The PDK used here is IHP SG13G2 with a modified .lib file: the timing, capacitance and power values were changed, while the .lef, .gds and wire RC files are unchanged. All results below are for the modified .lib, and differ from what the original PDK gives.

**config.mk**
```make
export PLATFORM = ihp-sg13g2
export DESIGN_NAME = ext_uart_tx
export DESIGN_NICKNAME = d
export VERILOG_FILES = /design/src/rtl/ext_uart_tx.sv
export SDC_FILE = /design/constraint.sdc
export NUM_CORES = 1
export LEC_CHECK = 0
export BUFFER_PORTS_ARGS = -buffer_cell sg13g2_buf_2
export CAP_MARGIN = 20
export CORE_ASPECT_RATIO = 0.75
export CORE_MARGIN = 20
export CORE_UTILIZATION = 30
export DETAILED_ROUTE_END_ITERATION = 16
export LIB_FILES = /design/modified/sg13g2_stdcell_typ_1p20V_25C.lib
export SLEW_MARGIN = 20
export SYNTH_ARGS = -nofsm -noshare
export SYNTH_HDL_FRONTEND = slang
export SYNTH_SLANG_ARGS = --single-unit
```
**constraint.sdc**
```tcl
create_clock -name clk -period 1.4 [get_ports clk]
set_input_delay 0.14 -clock clk [delete_from_list [all_inputs] [get_ports clk]]
set_output_delay 0.14 -clock clk [all_outputs]
set_load 0.005 [all_outputs]
```
**src/rtl/ext_uart_tx.sv**
```systemverilog
// ============================================================================
// Module  : ext_uart_tx
// Brief   : External-bus byte target that queues writes into a FIFO and
//           transmits them as 8N1 UART frames.
// Revision: 1.0
// ============================================================================
`default_nettype none

module ext_uart_tx #(
  parameter int          FIFO_AW   = 4,
  parameter int unsigned DIV_RESET = 104
) (
  input  logic        clk,
  input  logic        resetn,
  input  logic [15:0] i_ext_addr,
  input  logic [7:0]  i_ext_data,
  input  logic        i_ext_wstrb,
  input  logic        i_ext_valid,
  output logic        o_ext_ready,
  output logic        o_uart_tx,
  output logic        o_tx_busy
);

  localparam int             DEPTH   = 1 << FIFO_AW;
  localparam logic [FIFO_AW:0] PTR_ONE = (FIFO_AW+1)'(1);
  localparam logic [15:0]    DIV_INIT = 16'(DIV_RESET);

  localparam logic [1:0] ST_IDLE  = 2'd0;
  localparam logic [1:0] ST_START = 2'd1;
  localparam logic [1:0] ST_DATA  = 2'd2;
  localparam logic [1:0] ST_STOP  = 2'd3;

  logic [7:0]       fifo_mem [DEPTH];
  logic [FIFO_AW:0] wptr_q, wptr_d, rptr_q, rptr_d;
  logic             ack_hold_q, ack_hold_d;
  logic [15:0]      div_q, div_d;
  logic [15:0]      timer_q, timer_d;
  logic [15:0]      bit_len_q, bit_len_d;
  logic [1:0]       state_q, state_d;
  logic [7:0]       shift_q, shift_d;
  logic [2:0]       bit_idx_q, bit_idx_d;

  logic             fifo_full, fifo_empty;
  logic             accept, push, pop;
  logic [15:0]      div_eff;
  logic             unused_addr;

  assign unused_addr = ^i_ext_addr[15:2];

  assign fifo_empty = (wptr_q == rptr_q);
  assign fifo_full  = (wptr_q[FIFO_AW] != rptr_q[FIFO_AW]) &&
                      (wptr_q[FIFO_AW-1:0] == rptr_q[FIFO_AW-1:0]);

  // ack_hold masks the extra valid cycle the initiator needs to see ready.
  assign o_ext_ready = i_ext_valid & ~ack_hold_q &
                       ~(i_ext_wstrb & (i_ext_addr[1:0] == 2'd0) & fifo_full);
  assign accept      = i_ext_valid & o_ext_ready;
  assign push        = accept & i_ext_wstrb & (i_ext_addr[1:0] == 2'd0);
  assign pop         = (state_q == ST_IDLE) & ~fifo_empty;
  assign div_eff     = (div_q < 16'd2) ? 16'd1 : div_q;
  assign o_tx_busy   = ~fifo_empty | (state_q != ST_IDLE);

  always_comb begin
    ack_hold_d = accept;
    wptr_d     = wptr_q;
    rptr_d     = rptr_q;
    div_d      = div_q;
    timer_d    = timer_q;
    bit_len_d  = bit_len_q;
    state_d    = state_q;
    shift_d    = shift_q;
    bit_idx_d  = bit_idx_q;

    if (push) wptr_d = wptr_q + PTR_ONE;
    if (pop)  rptr_d = rptr_q + PTR_ONE;

    if (accept && i_ext_wstrb) begin
      if (i_ext_addr[1:0] == 2'd1) div_d[7:0]  = i_ext_data;
      if (i_ext_addr[1:0] == 2'd2) div_d[15:8] = i_ext_data;
    end

    case (state_q)
      ST_IDLE: begin
        if (!fifo_empty) begin
          // Bit length is frozen per frame so divisor writes apply next frame.
          shift_d   = fifo_mem[rptr_q[FIFO_AW-1:0]];
          bit_len_d = div_eff;
          timer_d   = div_eff - 16'd1;
          state_d   = ST_START;
        end
      end
      ST_START: begin
        if (timer_q == 16'd0) begin
          timer_d   = bit_len_q - 16'd1;
          bit_idx_d = 3'd0;
          state_d   = ST_DATA;
        end else begin
          timer_d = timer_q - 16'd1;
        end
      end
      ST_DATA: begin
        if (timer_q == 16'd0) begin
          timer_d = bit_len_q - 16'd1;
          shift_d = {1'b0, shift_q[7:1]};
          if (bit_idx_q == 3'd7) state_d = ST_STOP;
          else                   bit_idx_d = bit_idx_q + 3'd1;
        end else begin
          timer_d = timer_q - 16'd1;
        end
      end
      default: begin
        if (timer_q == 16'd0) state_d = ST_IDLE;
        else                  timer_d = timer_q - 16'd1;
      end
    endcase
  end

  always_comb begin
    o_uart_tx = 1'b1;
    case (state_q)
      ST_START: o_uart_tx = 1'b0;
      ST_DATA:  o_uart_tx = shift_q[0];
      default:  o_uart_tx = 1'b1;
    endcase
  end

  always_ff @(posedge clk or negedge resetn) begin
    if (!resetn) begin
      wptr_q     <= '0;
      rptr_q     <= '0;
      ack_hold_q <= 1'b0;
      div_q      <= DIV_INIT;
      timer_q    <= '0;
      bit_len_q  <= 16'd1;
      state_q    <= ST_IDLE;
      shift_q    <= '0;
      bit_idx_q  <= '0;
    end else begin
      wptr_q     <= wptr_d;
      rptr_q     <= rptr_d;
      ack_hold_q <= ack_hold_d;
      div_q      <= div_d;
      timer_q    <= timer_d;
      bit_len_q  <= bit_len_d;
      state_q    <= state_d;
      shift_q    <= shift_d;
      bit_idx_q  <= bit_idx_d;
    end
  end

  always_ff @(posedge clk) begin
    if (push) fifo_mem[wptr_q[FIFO_AW-1:0]] <= i_ext_data;
  end

endmodule

`default_nettype wire

```
**ihp-sg13g2_excerpts/config.mk**
```make
# From ihp-sg13g2/config.mk (excerpt)
# A value set with ?= is a default, which the design's own settings replace.
export DONT_USE_CELLS += \
sg13g2_lgcp_1 \
sg13g2_sighold \
sg13g2_slgcp_1 \
sg13g2_dfrbp_2
export IO_PLACER_V ?= Metal2
export IO_PLACER_H ?= Metal3
export CORE_MARGIN ?= 17.5
export PLACE_DENSITY ?= 0.65
export MIN_ROUTING_LAYER    ?= Metal2
export MAX_ROUTING_LAYER    ?= Metal5
```
**ihp-sg13g2_excerpts/tech.lef**
```lef
# From ihp-sg13g2/lef/sg13g2_tech.lef (excerpt)
LAYER Metal2
  TYPE ROUTING ;
  DIRECTION VERTICAL ;
  PITCH 0.48 ;
  WIDTH 0.20 ;
END Metal2
LAYER Metal3
  TYPE ROUTING ;
  DIRECTION HORIZONTAL ;
  PITCH 0.42 ;
  WIDTH 0.20 ;
END Metal3
LAYER Metal4
  TYPE ROUTING ;
  DIRECTION VERTICAL ;
  PITCH 0.48 ;
  WIDTH 0.20 ;
END Metal4
LAYER Metal5
  TYPE ROUTING ;
  DIRECTION HORIZONTAL ;
  PITCH 0.42 ;
  WIDTH 0.20 ;
END Metal5
# From ihp-sg13g2/lef/sg13g2_stdcell.lef (excerpt)
SITE CoreSite
  CLASS CORE ;
  SIZE 0.48 BY 3.78 ;
END CoreSite
```
**ihp-sg13g2_excerpts/setRC.tcl**
```tcl
# From ihp-sg13g2/setRC.tcl (excerpt)
# kohm/um and pF/um, for estimates until the routed wires are extracted.
set_layer_rc -layer Metal2 -resistance 2.53519E-03 -capacitance 1.69121E-04
set_layer_rc -layer Metal3 -resistance 1.54329E-03 -capacitance 1.82832E-04
set_layer_rc -layer Metal4 -resistance 6.31424E-04 -capacitance 1.66454E-04
set_layer_rc -layer Metal5 -resistance 6.84051E-04 -capacitance 8.57431E-05
set_wire_rc -signal -resistance 2.07259E-03 -capacitance 1.73072E-04
set_wire_rc -clock -resistance 2.48603E-03 -capacitance 1.44812E-04
```
**ihp-sg13g2_excerpts/modified/cells.lib**
```liberty
/* modified .lib (not the original values) */
/* Excerpt of the modified library that the flow read. It holds, for a selection of cell families,
   the type with the most total area after synthesis of run 1. Some cells of the worst setup path
   after layout of run 1 are included. Delay tables are given for some arcs of that path, cut to the
   rows and columns near its slews and loads. Of an arc's conditions, only those that set its delay
   on the path are kept. The other tables are samples, cut to their first index points. Everything
   else is left out. */
/* /design/modified/sg13g2_stdcell_typ_1p20V_25C.lib (modified) */
library (sg13g2_stdcell_typ_1p20V_25C) {
  delay_model : table_lookup;
  capacitive_load_unit (1,pf);
  leakage_power_unit : "1pW";
  time_unit : "1ns";
  voltage_unit : "1V";
  input_threshold_pct_fall : 50;
  input_threshold_pct_rise : 50;
  nom_voltage : 1.2;
  output_threshold_pct_fall : 50;
  output_threshold_pct_rise : 50;
  slew_lower_threshold_pct_fall : 20;
  slew_lower_threshold_pct_rise : 20;
  slew_upper_threshold_pct_fall : 80;
  slew_upper_threshold_pct_rise : 80;
  power_lut_template (POWER_7x7ds1) {
    variable_1 : input_transition_time;
    variable_2 : total_output_net_capacitance;
  }
  lu_table_template (TIMING_DELAY_7x7ds1) {
    variable_1 : input_net_transition;
    variable_2 : total_output_net_capacitance;
  }
  power_lut_template (passive_POWER_7x1ds1) {
    variable_1 : input_transition_time;
  }
  cell (sg13g2_a21oi_1) {
    area : 9.072;
    cell_leakage_power : 74.41;
    pin (Y) {
      direction : "output";
      function : "!((A1*A2)+B1)";
      max_capacitance : 0.3;
    }
    pin (A1) {
      direction : "input";
      capacitance : 0.00352629;
      rise_capacitance : 0.00349353;
      fall_capacitance : 0.00355905;
    }
    pin (A2) {
      direction : "input";
      capacitance : 0.0035679;
      rise_capacitance : 0.00362211;
      fall_capacitance : 0.0035137;
    }
    pin (B1) {
      direction : "input";
      capacitance : 0.0033676;
      rise_capacitance : 0.0034501;
      fall_capacitance : 0.00328511;
    }
  }
  cell (sg13g2_a221oi_1) {
    area : 14.5152;
    pin (Y) {
      direction : "output";
      function : "!((A1*A2)+(B1*B2)+C1)";
      max_capacitance : 0.3;
      timing () {
        related_pin : "B1";
        timing_sense : negative_unate;
        timing_type : combinational;
        when : "(A1 * !A2 * B2 * !C1)";
        cell_rise (TIMING_DELAY_7x7ds1) {
          index_1 ("0.0186, 0.0966, 0.174");
          index_2 ("0.001, 0.0234, 0.039");
          values ( \
            "0.0782572, 0.24291, 0.355705", \
            "0.100126, 0.267279, 0.380564", \
            "0.116101, 0.288572, 0.402141" \
          );
        }
      }
    }
    pin (A1) {
      direction : "input";
      capacitance : 0.00347086;
      rise_capacitance : 0.00344126;
      fall_capacitance : 0.00350046;
    }
    pin (A2) {
      direction : "input";
      capacitance : 0.00351289;
      rise_capacitance : 0.00356939;
      fall_capacitance : 0.0034564;
    }
    pin (B1) {
      direction : "input";
      capacitance : 0.0034217;
      rise_capacitance : 0.00341197;
      fall_capacitance : 0.00343143;
    }
    pin (B2) {
      direction : "input";
      capacitance : 0.00353409;
      rise_capacitance : 0.00360974;
      fall_capacitance : 0.00345845;
    }
    pin (C1) {
      direction : "input";
      capacitance : 0.0033414;
      rise_capacitance : 0.00343204;
      fall_capacitance : 0.00325076;
    }
  }
  cell (sg13g2_and2_1) {
    area : 9.072;
    cell_leakage_power : 75.6855;
    pin (X) {
      direction : "output";
      function : "(A*B)";
      max_capacitance : 0.3;
      timing () {
        related_pin : "A";
        timing_sense : positive_unate;
        timing_type : combinational;
        cell_rise (TIMING_DELAY_7x7ds1) {
          index_1 ("0.0186, 0.0966");
          index_2 ("0.001, 0.0234");
          values ( \
            "0.0424304, 0.0864525", \
            "0.0630318, 0.107677" \
          );
        }
      }
    }
    pin (A) {
      direction : "input";
      capacitance : 0.00315277;
      rise_capacitance : 0.00315502;
      fall_capacitance : 0.00315052;
    }
    pin (B) {
      direction : "input";
      capacitance : 0.00314479;
      rise_capacitance : 0.00321098;
      fall_capacitance : 0.0030786;
    }
  }
  cell (sg13g2_buf_1) {
    area : 7.2576;
    cell_leakage_power : 80.5314;
    pin (X) {
      direction : "output";
      function : "A";
      max_capacitance : 0.3;
      timing () {
        related_pin : "A";
        timing_sense : positive_unate;
        timing_type : combinational;
        cell_fall (TIMING_DELAY_7x7ds1) {
          index_1 ("0.0186, 0.0966");
          index_2 ("0.0234, 0.039");
          values ( \
            "0.0690502, 0.0913754", \
            "0.090967, 0.113334" \
          );
        }
      }
    }
    pin (A) {
      direction : "input";
      capacitance : 0.00251236;
      rise_capacitance : 0.00254493;
      fall_capacitance : 0.0024798;
    }
  }
  cell (sg13g2_dfrbpq_1) {
    area : 48.9888;
    cell_leakage_power : 280.784;
    pin (Q) {
      direction : "output";
      function : "IQ";
      max_capacitance : 0.3;
      timing () {
        related_pin : "CLK";
        timing_sense : non_unate;
        timing_type : rising_edge;
        cell_fall (TIMING_DELAY_7x7ds1) {
          index_1 ("0.0186, 0.0966, 0.174");
          index_2 ("0.001, 0.0234");
          values ( \
            "0.172799, 0.234212", \
            "0.214921, 0.276475", \
            "0.243238, 0.30476" \
          );
        }
      }
    }
    pin (CLK) {
      direction : "input";
      capacitance : 0.0034344;
      rise_capacitance : 0.00368199;
      fall_capacitance : 0.00314555;
      internal_power () {
        rise_power (passive_POWER_7x1ds1) {
          index_1 ("0.0186, 0.0966");
          values ( \
            "0.0194424, 0.0187625" \
          );
        }
      }
    }
    pin (D) {
      direction : "input";
      capacitance : 0.00176033;
      rise_capacitance : 0.00174782;
      fall_capacitance : 0.00177285;
    }
    pin (RESET_B) {
      direction : "input";
      capacitance : 0.00630746;
      rise_capacitance : 0.00631977;
      fall_capacitance : 0.00629719;
    }
    ff (IQ,IQN) {
      clear : "RESET_B'";
      clocked_on : "CLK";
      next_state : "D";
    }
  }
  cell (sg13g2_inv_1) {
    area : 5.4432;
    cell_leakage_power : 42.8422;
    pin (Y) {
      direction : "output";
      function : "!(A)";
      max_capacitance : 0.3;
      timing () {
        related_pin : "A";
        timing_sense : negative_unate;
        timing_type : combinational;
        cell_rise (TIMING_DELAY_7x7ds1) {
          index_1 ("0.0186, 0.0966");
          index_2 ("0.001, 0.0234");
          values ( \
            "0.0164518, 0.0679175", \
            "0.0318667, 0.101903" \
          );
        }
      }
    }
    pin (A) {
      direction : "input";
      capacitance : 0.00263805;
      rise_capacitance : 0.00268566;
      fall_capacitance : 0.00259045;
    }
  }
  cell (sg13g2_mux2_1) {
    area : 18.144;
    cell_leakage_power : 118.243;
    pin (X) {
      direction : "output";
      function : "(!S*A0)+(S*A1)";
      max_capacitance : 0.3;
      timing () {
        related_pin : "A0";
        timing_sense : positive_unate;
        timing_type : combinational;
        cell_rise (TIMING_DELAY_7x7ds1) {
          index_1 ("0.0186, 0.0966");
          index_2 ("0.001, 0.0234");
          values ( \
            "0.0513233, 0.0972002", \
            "0.0743939, 0.120487" \
          );
        }
      }
      internal_power () {
        related_pin : "S";
        rise_power (POWER_7x7ds1) {
          index_1 ("0.0186, 0.0966, 0.174");
          index_2 ("0.001, 0.0234, 0.039");
          values ( \
            "0.0137967, 0.0143752, 0.014417", \
            "0.0136579, 0.014207, 0.0142958", \
            "0.0136104, 0.014052, 0.0141456" \
          );
        }
      }
    }
    pin (A0) {
      direction : "input";
      capacitance : 0.00275274;
      rise_capacitance : 0.00279478;
      fall_capacitance : 0.0027107;
    }
    pin (A1) {
      direction : "input";
      capacitance : 0.00285576;
      rise_capacitance : 0.00289763;
      fall_capacitance : 0.0028139;
    }
    pin (S) {
      direction : "input";
      capacitance : 0.00499981;
      rise_capacitance : 0.00504562;
      fall_capacitance : 0.00495399;
    }
  }
  cell (sg13g2_nand2_1) {
    area : 7.2576;
    cell_leakage_power : 50.3723;
    pin (Y) {
      direction : "output";
      function : "!(A*B)";
      max_capacitance : 0.3;
    }
    pin (A) {
      direction : "input";
      capacitance : 0.00297251;
      rise_capacitance : 0.00301547;
      fall_capacitance : 0.00292955;
    }
    pin (B) {
      direction : "input";
      capacitance : 0.00306746;
      rise_capacitance : 0.00318891;
      fall_capacitance : 0.00294601;
    }
  }
  cell (sg13g2_nand2b_1) {
    area : 9.072;
    pin (Y) {
      direction : "output";
      function : "!(!A_N*B)";
      max_capacitance : 0.3;
      timing () {
        related_pin : "A_N";
        timing_sense : positive_unate;
        timing_type : combinational;
        cell_fall (TIMING_DELAY_7x7ds1) {
          index_1 ("0.0186, 0.0966, 0.174");
          index_2 ("0.001, 0.0234");
          values ( \
            "0.0645298, 0.163447", \
            "0.0977038, 0.197232", \
            "0.118285, 0.218119" \
          );
        }
      }
    }
    pin (A_N) {
      direction : "input";
      capacitance : 0.00230945;
      rise_capacitance : 0.00234026;
      fall_capacitance : 0.00227863;
    }
    pin (B) {
      direction : "input";
      capacitance : 0.00311613;
      rise_capacitance : 0.00323802;
      fall_capacitance : 0.00299425;
    }
  }
  cell (sg13g2_nor2_1) {
    area : 7.2576;
    cell_leakage_power : 38.974;
    pin (Y) {
      direction : "output";
      function : "!(A+B)";
      max_capacitance : 0.3;
      timing () {
        related_pin : "A";
        timing_sense : negative_unate;
        timing_type : combinational;
        cell_rise (TIMING_DELAY_7x7ds1) {
          index_1 ("0.0186, 0.0966");
          index_2 ("0.001, 0.0234");
          values ( \
            "0.0285246, 0.117584", \
            "0.0446152, 0.138747" \
          );
        }
      }
    }
    pin (A) {
      direction : "input";
      capacitance : 0.00270621;
      rise_capacitance : 0.00268084;
      fall_capacitance : 0.00273157;
    }
    pin (B) {
      direction : "input";
      capacitance : 0.00259796;
      rise_capacitance : 0.00266357;
      fall_capacitance : 0.00253235;
    }
  }
  cell (sg13g2_o21ai_1) {
    area : 9.072;
    cell_leakage_power : 65.8528;
    pin (Y) {
      direction : "output";
      function : "!((A1+A2)*B1)";
      max_capacitance : 0.3;
      timing () {
        related_pin : "A2";
        timing_sense : negative_unate;
        timing_type : combinational;
        cell_fall (TIMING_DELAY_7x7ds1) {
          index_1 ("0.0186, 0.0966, 0.174");
          index_2 ("0.001, 0.0234");
          values ( \
            "0.0346037, 0.117632", \
            "0.0550577, 0.148492", \
            "0.0662387, 0.173934" \
          );
        }
      }
      internal_power () {
        related_pin : "B1";
        rise_power (POWER_7x7ds1) {
          index_1 ("0.0186, 0.0966, 0.174");
          index_2 ("0.001, 0.0234, 0.039");
          values ( \
            "0.00274456, 0.00357685, 0.00356449", \
            "0.00249601, 0.00319434, 0.0032575", \
            "0.00273631, 0.00295991, 0.00318089" \
          );
        }
      }
    }
    pin (A1) {
      direction : "input";
      capacitance : 0.00394471;
      rise_capacitance : 0.00405309;
      fall_capacitance : 0.00383634;
    }
    pin (A2) {
      direction : "input";
      capacitance : 0.0039085;
      rise_capacitance : 0.00412722;
      fall_capacitance : 0.00368978;
    }
    pin (B1) {
      direction : "input";
      capacitance : 0.00375527;
      rise_capacitance : 0.00386056;
      fall_capacitance : 0.00364998;
    }
  }
  cell (sg13g2_or2_1) {
    area : 9.072;
    cell_leakage_power : 54.0006;
    pin (X) {
      direction : "output";
      function : "(A+B)";
      max_capacitance : 0.3;
    }
    pin (A) {
      direction : "input";
      capacitance : 0.0029625;
      rise_capacitance : 0.00295116;
      fall_capacitance : 0.00297383;
    }
    pin (B) {
      direction : "input";
      capacitance : 0.00275654;
      rise_capacitance : 0.00281875;
      fall_capacitance : 0.00269432;
    }
  }
  cell (sg13g2_or4_1) {
    area : 14.5152;
    pin (X) {
      direction : "output";
      function : "(A+B+C+D)";
      max_capacitance : 0.3;
      timing () {
        related_pin : "B";
        timing_sense : positive_unate;
        timing_type : combinational;
        cell_fall (TIMING_DELAY_7x7ds1) {
          index_1 ("0.0186, 0.0966");
          index_2 ("0.001, 0.0234, 0.039");
          values ( \
            "0.20671, 0.305814, 0.352824", \
            "0.23695, 0.336233, 0.383449" \
          );
        }
      }
    }
    pin (A) {
      direction : "input";
      capacitance : 0.00310542;
      rise_capacitance : 0.00312122;
      fall_capacitance : 0.00308962;
    }
    pin (B) {
      direction : "input";
      capacitance : 0.00299658;
      rise_capacitance : 0.0030387;
      fall_capacitance : 0.00295447;
    }
    pin (C) {
      direction : "input";
      capacitance : 0.00295727;
      rise_capacitance : 0.00301844;
      fall_capacitance : 0.0028961;
    }
    pin (D) {
      direction : "input";
      capacitance : 0.00285875;
      rise_capacitance : 0.00298388;
      fall_capacitance : 0.00273361;
    }
  }
  cell (sg13g2_tiehi) {
    area : 7.2576;
    cell_leakage_power : 33.0977;
    pin (L_HI) {
      direction : "output";
      function : "1";
    }
  }
  cell (sg13g2_xnor2_1) {
    area : 14.5152;
    cell_leakage_power : 179.186;
    pin (Y) {
      direction : "output";
      function : "!(A^B)";
      max_capacitance : 0.3;
      timing () {
        related_pin : "B";
        timing_sense : positive_unate;
        timing_type : combinational;
        when : "A";
        cell_fall (TIMING_DELAY_7x7ds1) {
          index_1 ("0.0186, 0.0966, 0.174");
          index_2 ("0.001, 0.0234, 0.039");
          values ( \
            "0.0546743, 0.124024, 0.172377", \
            "0.0790081, 0.150192, 0.198712", \
            "0.0948085, 0.166872, 0.215375" \
          );
        }
      }
    }
    pin (A) {
      direction : "input";
      capacitance : 0.00663371;
      rise_capacitance : 0.00667288;
      fall_capacitance : 0.00659455;
    }
    pin (B) {
      direction : "input";
      capacitance : 0.00600421;
      rise_capacitance : 0.00602934;
      fall_capacitance : 0.00597907;
    }
  }
}
```
# results with the modified .lib
==> The excerpt's cells in the synthesized netlist of run 1 <==
{ "synth_cell_usage": {"columns": ["lib_cell", "n", "area_um2"], "rows": [
  ["dfrbpq_1", 200, 9797.8],
  ["mux2_1", 167, 3030.0],
  ["o21ai_1", 63, 571.5],
  ["buf_1", 54, 391.9],
  ["xnor2_1", 26, 377.4],
  ["nand2_1", 47, 341.1],
  ["nor2_1", 41, 297.6],
  ["a21oi_1", 26, 235.9],
  ["nand2b_1", 23, 208.7],
  ["a221oi_1", 9, 130.6],
  ["inv_1", 18, 98.0],
  ["and2_1", 7, 63.5],
  ["or2_1", 7, 63.5],
  ["or4_1", 4, 58.1],
  ["tiehi", 1, 7.3],
  ["other types (21)", 169, 2743.1],
  ["total", 862, 18415.9]
]} }

==> Worst setup path after layout of run 1, arc by arc <==
Extracted parasitics: loads include the wires, and delays are computed at the effective capacitance, not at the whole load.
{ "layout_launch": {"path_type": "reg2reg", "launch_clk_at_ns": 0.1802} }
{ "layout_path_arcs": {"columns": ["lib_cell", "arc", "edge_in_out", "wire_delay_in_ns", "input_slew_ns", "fanout", "load_pF", "arc_delay_ns"], "rows": [
  ["dfrbpq_1", "CLK to Q", "rise to fall", 0.0000, 0.0142, 2, 0.0072, 0.1874],
  ["or3_1", "A to X", "fall to fall", 0.0000, 0.0349, 2, 0.0147, 0.2103],
  ["or4_1", "B to X", "fall to fall", 0.0002, 0.0792, 1, 0.0028, 0.2380],
  ["buf_1", "A to X", "fall to fall", 0.0000, 0.0468, 7, 0.0326, 0.0897],
  ["nand2b_1", "A_N to Y", "fall to fall", 0.0002, 0.0682, 2, 0.0105, 0.1276],
  ["xnor2_1", "B to Y", "fall to fall", 0.0000, 0.0769, 1, 0.0083, 0.0959],
  ["a221oi_1", "B1 to Y", "fall to rise", 0.0001, 0.0532, 1, 0.0084, 0.1429],
  ["o21ai_1", "A2 to Y", "rise to fall", 0.0001, 0.1397, 1, 0.0031, 0.0708]
]} }
{ "layout_capture": {"arrival_ns": 1.3436, "required_time_ns": 1.4441, "setup_slack_ns": 0.1005} }

# results with the modified .lib
==> results.cfg, run 1 <==
[layout]
fillCellCount = 3666
areaGrowthSynthToFinish_pct = 21.2
design_area_sq_um = 22300
layout.nets = 1151
finish.utilization_pct = 36.9
drive_gt1_share_pct = 9.30
diodes = 0

[setup_path]
cp-start-kind = flip-flop
cp_data_required_time_ps = 1440
end_kind = flip-flop
rrSetupSlack_ps = 100
crit_arrival_ps = 1340
crit_path_max_fanout = 7
r2r-start = div_q[1]$_DFFE_PN0P_
critPathLaunch = div_q[1]$_DFFE_PN0P_
critPathKind = reg -> reg

[logic_synthesis]
synth_area_per_cell_sq_um = 21.4
synth_cells = 862
synth_ff_type = dfrbpq_1
synth_cell_types = 36
ys_warn_count = 1
seq_area_frac_synth_pct = 53.2
netlist_area_sq_um = 18400
ys_ff_latch = 200

[power]
power.internal_mw = 25.8
p_sw_share_pct = 14.1
p_leak_nw = 1450
seq_power_share_pct = 55.5
peakVddDrop_uv = 15100
p_comb_share_pct = 12.8
clkPwrFrac_pct = 31.7
p_switching_mw = 4.23
p_per_area_nw_per_um2 = 1350

[grt]
grt_max_degree = 17
metal4_usage_pct = 0
grt_overflow = 0
grt_pass1_wl_um = 51800
grt_pass1_vias = 7514
grtUsageTotal_pct = 5.40
grt_busiest_layer = Metal2
gr-usage-metal2_pct = 11.7
metal3_usage_pct = 9.99
antenna_found_initial = 0

[clock_network]
cts_tree = built
clk_pin_slew_worst_paths_ps = 10
cts_sinks = 200
cts_htree_levels = 5
cts_max_path_buffers = 3
postCtsHoldBufs = 0
root_buffer = buf_16
numCtsBuffers = 49
insertion_delay_ps = 180

[run_status]
violations = fanout limit
status = finished with violations

[route]
postRouteAntennaNets = 0
drc = 0
vias_per_cell = 6.13
num_vias = 6916
wl_um = 33600
wl_per_cell_um = 29.8
drtPass1Iterations = 5
drt_iter0_markers = 351

[sta]
slew_headroom_pct = 86.7
drv_fanout = 1
tightest_slew_ps = 334
setup_viol = 0
timing.final.crit_share_pct = 92.8
max_freq_ghz = 0.770
holdWs_ps = 119
period_needed_ps = 1300
fin_worst_skew_ps = 4.73
hold_viol = 0
drv_slew = 0

[place]
port-buffer-count = 16
gp_congestion = 0.467
dp_hpwl_um = 24900
placed_area_sq_um = 19900

[min_path]
hold_path.class = in -> reg
min_from = i_ext_data[5]

[die]
ios = 31
die_w_um = 326
start_util_pct = 30.5
rows = 56
coreArea_sq_um = 60500
taps = 0
die_area_sq_um = 83000
die_h_um = 255

[run]
drv_cap = 0
[critical path, stage by stage (launching register included)]
cell and delay [ps]:
dfrbpq_1 190, or3_1 210, or4_1 240, buf_1 90, nand2b_1 130, xnor2_1 100
a221oi_1 140, o21ai_1 70
[Yosys cell counts, types with 4 or more instances]
cell type	count	area [sq um]
nand2b_1	23	209
and2_1	7	63.5
nand3_1	18	163
nor3_1	17	154
inv_1	18	98.0
buf_4	4	58.1
buf_2	18	163
nand3b_1	4	50.8
buf_1	54	392
a22oi_1	7	75.9
mux2_1	167	3030
nand2_2	4	43.5
mux4_1	33	1260
xor2_1	5	72.6
xnor2_1	26	377
dfrbpq_1	200	9800
a21oi_1	26	236
nand2_1	47	341
or3_1	5	63.5
o21ai_1	63	572
or2_1	7	63.5
or4_1	4	58.1
nor2_1	41	298
nor2b_1	12	109
nor4_1	20	218
nand4_1	6	65.3
a221oi_1	9	131
[worst paths after layout]
path                                            end  cells past startpoint
setup / recovery             timer_q[9]$_DFFE_PN0P_                      7
hold / removal             fifo_mem[4][5]$_DFFE_PP_                      2
setup reg to reg             timer_q[9]$_DFFE_PN0P_                      7
hold reg to reg              shift_q[0]$_DFFE_PN0P_                      1
max in group asynchronous     wptr_q[4]$_DFFE_PN0P_                      4
min in group asynchronous   timer_q[10]$_DFFE_PN0P_                      1
[registers in the layout (all words and copies together) (netlist names)]
| register | flops |
|---|---|
| shift_q | 8 |
| wptr_q | 5 |
| bit_idx_q | 3 |
| timer_q | 16 |
| state_q | 2 |
| rptr_q | 5 |
| fifo_mem | 128 |
| bit_len_q | 16 |
| div_q | 16 |
| ack_hold_q | 1 |
[cell type report]
class                   count  area, sq um  share of cell area (%)
tie cells                 128          929                    4.16
inverters                  19          105                   0.472
clock buffers              57         2340                    10.5
flip-flops and latches    200         9800                    43.9
multi-input cells         565         7890                    35.4
repair buffers            160         1250                    5.61
[power groups by stage]
stage / Sequential [mW] / Combinational [mW] / Clock, mW
finish: 16.6 / 3.85 / 9.52
global route: 16.7 / 4.12 / 9.81
CTS: 16.6 / 3.82 / 9.56
detailed placement: 16.7 / 3.80 / 0
global placement: 16.7 / 3.77 / 0
floorplan: 16.6 / 3.13 / 0
[cell families (layout without fill, tap and decap cells)]
family,count (synthesis),after routing,share of synthesized area (%)
simple gates,224,224,11.1
mux,200,200,23.3
flops,200,200,53.2
compound gates,110,110,5.87
buf+inv,96,236,4.03
xor+xnor,31,31,2.44
other cells,1,128,0.0394
[routing by layer]
layer,vias to the layer above,routed length [um]
Metal1,3683,-
Metal2,3127,16100
Metal3,99,16900
Metal4,7,418
Metal5,-,134
[cell usage in the layout, fill, tap and decap left out, types with 2 or more instances in the layout]
cell type  count
xor2_1         5
buf_2         32
nor4_1        19
or2_1          7
mux2_1       167
and3_1         2
nand3b_1       4
and2_1         6
a21oi_2        2
nor3_1        16
buf_8          2
buf_16        49
and4_1         3
nor4_2         4
nor2b_1       12
inv_1         18
xnor2_1       26
a221oi_1       9
or3_1          5
nor2_1        41
dfrbpq_1     200
nand2_2        4
a21o_1         3
nand2b_1      23
nand2_1       47
nand4_1        6
mux4_1        33
o21ai_1       63
buf_1        126
or4_1          4
nand3_1       18
a21oi_1       26
nor3_2         2
a22oi_1        7
tiehi        128
buf_4          8
[through the flow]
step | power (mW) | setup slack [ps] | instances | TNS, ps
2_1_floorplan | 19.7 | 119 | 989 | 0
3_3_place_gp | 20.5 | 21.1 | 1063 | 0
3_5_place_dp | 20.5 | 40.5 | 1063 | 0
4_1_cts | 30.0 | 16.0 | 1120 | 0
5_1_grt | 30.7 | -3.22 | 1129 | -3.22
6_report | 30.0 | 100 | 1129 | 0
[timing repair]
action / CTS / global route
setup buffers: 0 / 9
endpoints found under the setup margin: 0 / 65
gates resized for setup: 0 / 4
Power figures use the tool's default switching activity.
==> inputs of run 2 (changes only) <==
Settings changed: CORE_MARGIN 20 to unset, CORE_UTILIZATION 30 to 40.
# results with the modified .lib
==> results.cfg, run 2 (synthesized netlist as in run 1, its figures left out) <==
[run_status]
status = finished with violations
violations = fanout limit

[power]
p_sw_share_pct = 14.1
power.internal_mw = 23.4
clkPwrFrac_pct = 25.0
p_switching_mw = 3.86
p_per_area_nw_per_um2 = 1270
p_leak_nw = 910
p_comb_share_pct = 13.9
seq_power_share_pct = 61.0
peakVddDrop_uv = 14000

[setup_path]
crit_path_max_fanout = 8
end_kind = flip-flop
crit_arrival_ps = 1430
cp-start-kind = flip-flop
critPathKind = reg -> reg
cp_data_required_time_ps = 1510

[place]
gp_congestion = 0.458
pre_cts_ws_ps = 35.2
port-buffer-count = 16
dp_hpwl_um = 24600
dp.cells = 1058

[layout]
final_cells = 1121
diodes = 0
largest_register_ffs = 128
most-common-layout-cells = 198 x dfrbpq_1, 167 x mux2_1, 128 x tiehi
final_common_cell = dfrbpq_1
drive_gt1_share_pct = 9.90
areaGrowthSynthToFinish_pct = 17.1
layout.nets = 1143

[die]
rows = 48
die_w_um = 283
die_h_um = 221
coreArea_sq_um = 44900
taps = 0
start_util_pct = 41.1
die_area_sq_um = 62400
ios = 31

[clock_network]
cts_htree_levels = 5
cts_tree = built
postCtsHoldBufs = 0
cts_max_path_buffers = 3
clk_pin_slew_worst_paths_ps = 20
insertion_delay_ps = 240
root_buffer = buf_8
cts_sinks = 200
numCtsBuffers = 49

[route]
wl_um = 32600
postRouteAntennaNets = 0
vias_per_cell = 6.08
drc = 0
drtPass1Iterations = 4
wl_per_cell_um = 29.1
num_vias = 6820
drt_iter0_markers = 222

[sta]
setup_ws_ps = 75.9
tns_ps = 0
tightest_slew_ps = 278
drv_fanout = 1
drv_slew = 0
timing.final.crit_share_pct = 94.6
max_freq_ghz = 0.755
slew_headroom_pct = 88.9
grt_setup_unrepaired = yes
period_needed_ps = 1320
fin_worst_skew_ps = 7.01
setup_viol = 0
hold_viol = 0

[grt]
grt_pass1_vias = 7350
grt_max_degree = 17
grt_pass1_wl_um = 50200
grtUsageTotal_pct = 6.99
antenna_found_initial = 0
grt_overflow = 0

[min_path]
hold_path.class = in -> reg

[run]
drv_cap = 0
run 2: metrics by stage:
step	hold slack, ps	util (%)	total power, mW	instance area [sq um]
floorplan	249	-	19.7	19300
global placement	294	44.3	20.4	19900
detailed placement	296	44.3	20.5	19900
CTS	32.8	47.9	27.3	21500
global route	39.0	48.1	27.9	21600
finish	61.3	48.1	27.3	21600
run 2: worst max-delay path, stage by stage, from the launching register on:
cell and delay (ps):
dfrbpq_1 220, buf_1 140, buf_1 200, buf_1 160, mux4_1 110, nand2_1 40
nand3_1 110, o21ai_1 80, o21ai_1 70, mux2_1 70
run 2: cell type report:
class                           count  area, sq um
Sequential cell                   200         9800
Fill cell                        2501        23300
Multi-Input combinational cell    565         7880
Tie cell                          128          929
Timing Repair Buffer              152         1220
Inverter                           19          105
Clock buffer                       57         1620
run 2: timing repair:
item,in CTS,in global routing
setup buffers,0,6
gates resized for setup,0,5
endpoints found under the setup margin,0,36
hold endpoints to repair,0,0
run 2: worst paths after layout:
check,from,endpoint,slack (ps),cells after the start
max in group asynchronous,resetn,state_q[0]$_DFFE_PN0P_,900,4
worst min-delay path,i_ext_data[6],fifo_mem[2][6]$_DFFE_PP_,60,2
worst min register to register,shift_q[5]$_DFFE_PN0P_,shift_q[5]$_DFFE_PN0P_,300,1
min in group asynchronous,resetn,div_q[3]$_DFFE_PN1P_,140,1
worst max-delay path,rptr_q[2]$_DFFE_PN0P_,shift_q[4]$_DFFE_PN0P_,80,9
worst max register to register,rptr_q[2]$_DFFE_PN0P_,shift_q[4]$_DFFE_PN0P_,80,9
run 2: routing by layer:
| layer | wire [um] | global-route usage [%] |
|---|---|---|
| Metal2 | 15800 | 15.0 |
| Metal3 | 16700 | 13.1 |
| Metal4 | 144 | 0 |
| Metal5 | 19 | 0 |
run 2: power groups by stage:
stage / logic (mW) / registers, mW / clock network [mW]
floorplan: 3.13 / 16.6 / 0
global placement: 3.70 / 16.7 / 0
detailed placement: 3.75 / 16.7 / 0
CTS: 3.76 / 16.6 / 6.90
global route: 4.06 / 16.7 / 7.14
finish: 3.80 / 16.7 / 6.84
==> inputs of run 3 (changes only) <==
Settings changed: BUFFER_PORTS_ARGS -buffer_cell sg13g2_buf_2 to -buffer_cell sg13g2_buf_4, GPL_TIMING_DRIVEN set to 0.
# results with the modified .lib
==> results.cfg, run 3 (synthesized netlist as in run 1, its figures left out) <==
[run_status]
status = finished with violations
violations = fanout limit

[power]
p_sw_share_pct = 14.5
p_comb_share_pct = 14.7
p_switching_mw = 4.02
p_leak_nw = 908
p_per_area_nw_per_um2 = 1260
clkPwrFrac_pct = 25.0
seq_power_share_pct = 60.3
p_total_mw = 27.6
power.internal_mw = 23.6
peakVddDrop_uv = 12300

[sta]
tightest_slew_ps = 283
setup_viol = 0
grt_setup_unrepaired = no
timing.final.crit_share_pct = 96.8
slew_headroom_pct = 88.7
fin_worst_skew_ps = 8.13
max_freq_ghz = 0.738
drv_fanout = 1
hold_viol = 0
drv_slew = 0
period_needed_ps = 1360
tns_ps = 0

[min_path]
min_from = i_ext_data[4]
hold_path.class = in -> reg

[clock_network]
insertion_delay_ps = 240
cts_htree_levels = 5
numCtsBuffers = 49
cts_tree = built
cts_sinks = 200
clk_pin_slew_worst_paths_ps = 20
cts_max_path_buffers = 3
root_buffer = buf_8

[layout]
layout.nets = 1159
diodes = 0
drive_gt1_share_pct = 12.0
final_common_cell = dfrbpq_1
finish.utilization_pct = 48.9
largest_register_ffs = 128
most-common-layout-cells = 196 x dfrbpq_1, 167 x mux2_1, 128 x tiehi
areaGrowthSynthToFinish_pct = 19.0

[die]
start_util_pct = 41.1
die_h_um = 221
die_area_sq_um = 62400
rows = 48
ios = 31
coreArea_sq_um = 44900
taps = 0
die_w_um = 283

[setup_path]
crit_path_max_fanout = 6
path_cells = or4_1 -> buf_4 -> or4_1 -> nor4_2 -> xor2_1 -> a221oi_1 -> a221oi_1
cp-start-kind = flip-flop
crit_arrival_ps = 1430
crit_slowest_cell = or4_1
critPathKind = reg -> reg
cp_data_required_time_ps = 1480
end_kind = flip-flop
critPathLaunch = bit_len_q[3]$_DFFE_PN0P_
r2r-start = bit_len_q[3]$_DFFE_PN0P_
slowest_delay_ps = 260

[place]
gp_congestion = 0.462
port-buffer-count = 8
dp_hpwl_um = 27300

[grt]
grt_max_degree = 17
grtUsageTotal_pct = 7.72
grt_pass1_vias = 7561
antenna_found_initial = 0
grt_overflow = 0
grt_pass1_wl_um = 54400

[route]
num_vias = 7129
wl_metal3_um = 18600
wl_metal4_um = 454
wl_um = 36100
vias_per_cell = 6.27
wl_per_cell_um = 31.8
drtPass1Iterations = 4
postRouteAntennaNets = 0
drc = 0
drt-metal2-wl_um = 17100
drt_iter0_markers = 281

[run]
drv_cap = 0
run 3: cell types whose count changed in the layout (fill, tap and decap cells not counted), moves of 3 or more:
cell   previous run  this run
buf_1           114       108
buf_8            36        41
buf_2            34        31
buf_4             9        29
run 3: timing repair:
action,CTS,global route
gates resized for setup,24,27
setup buffers,12,14
hold buffers,0,0
setup endpoints to repair,157,138
pin swaps,7,13
run 3: path summary, 6_finish.rpt:
path,depth (start not counted),to,slack [ps]
max reg2reg,7,timer_q[15]$_DFFE_PN0P_,40
min in group asynchronous,3,shift_q[7]$_DFFE_PN0P_,360
max in group asynchronous,6,div_q[12]$_DFFE_PN0P_,530
max,7,timer_q[15]$_DFFE_PN0P_,40
min reg2reg,1,fifo_mem[12][2]$_DFFE_PP_,300
min,2,fifo_mem[7][4]$_DFFE_PP_,50
run 3: power by group through the flow:
stage                     logic [mW]  clock network, mW  registers [mW]
after CTS                       3.94               6.93            16.6
after global routing            4.33               7.16            16.7
final                           4.07               6.89            16.6
after floorplan                 3.13                  0            16.6
after detailed placement        3.86                  0            16.7
after global placement          3.67                  0            16.7
run 3: stage by stage:
step / setup WS (ps) / hold slack (ps) / area, sq um / std cells
6_report: 44.4 / 46.6 / 21900 / 1137
5_1_grt: 0.623 / 29.1 / 21900 / 1137
4_1_cts: 1.50 / 24.7 / 21700 / 1126
3_5_place_dp: -639 / 290 / 19900 / 1057
3_3_place_gp: -174 / 295 / 19500 / 997
2_1_floorplan: 119 / 249 / 19300 / 989
run 3: final cells by class:
class | instances | area (sq um)
timing repair buffer | 94 | 918
tie | 128 | 929
multi-input combinational | 565 | 7900
inverter | 19 | 109
clock buffer | 57 | 1620
sequential | 200 | 9810
fill | 2457 | 22900
buffer | 74 | 640
run 3: worst max-delay path: cells and delay by family (launching register included):
| kind | cells | cell delay (ps) |
|---|---|---|
| buffers and inverters | 1 | 60 |
| AOI/OAI and AO/OA | 2 | 230 |
| DFF | 1 | 240 |
| xor gates and xnor gates | 1 | 110 |
| and+or+nand+nor | 3 | 560 |
run 3: per-layer routing:
metal,GRT usage [%],part of all wire [%],vias up
Metal1,-,-,3703
Metal2,16.7,47,3324
Metal3,14.3,51,96
Metal4,0.00703,1.3,6
Metal5,0,0.097,-
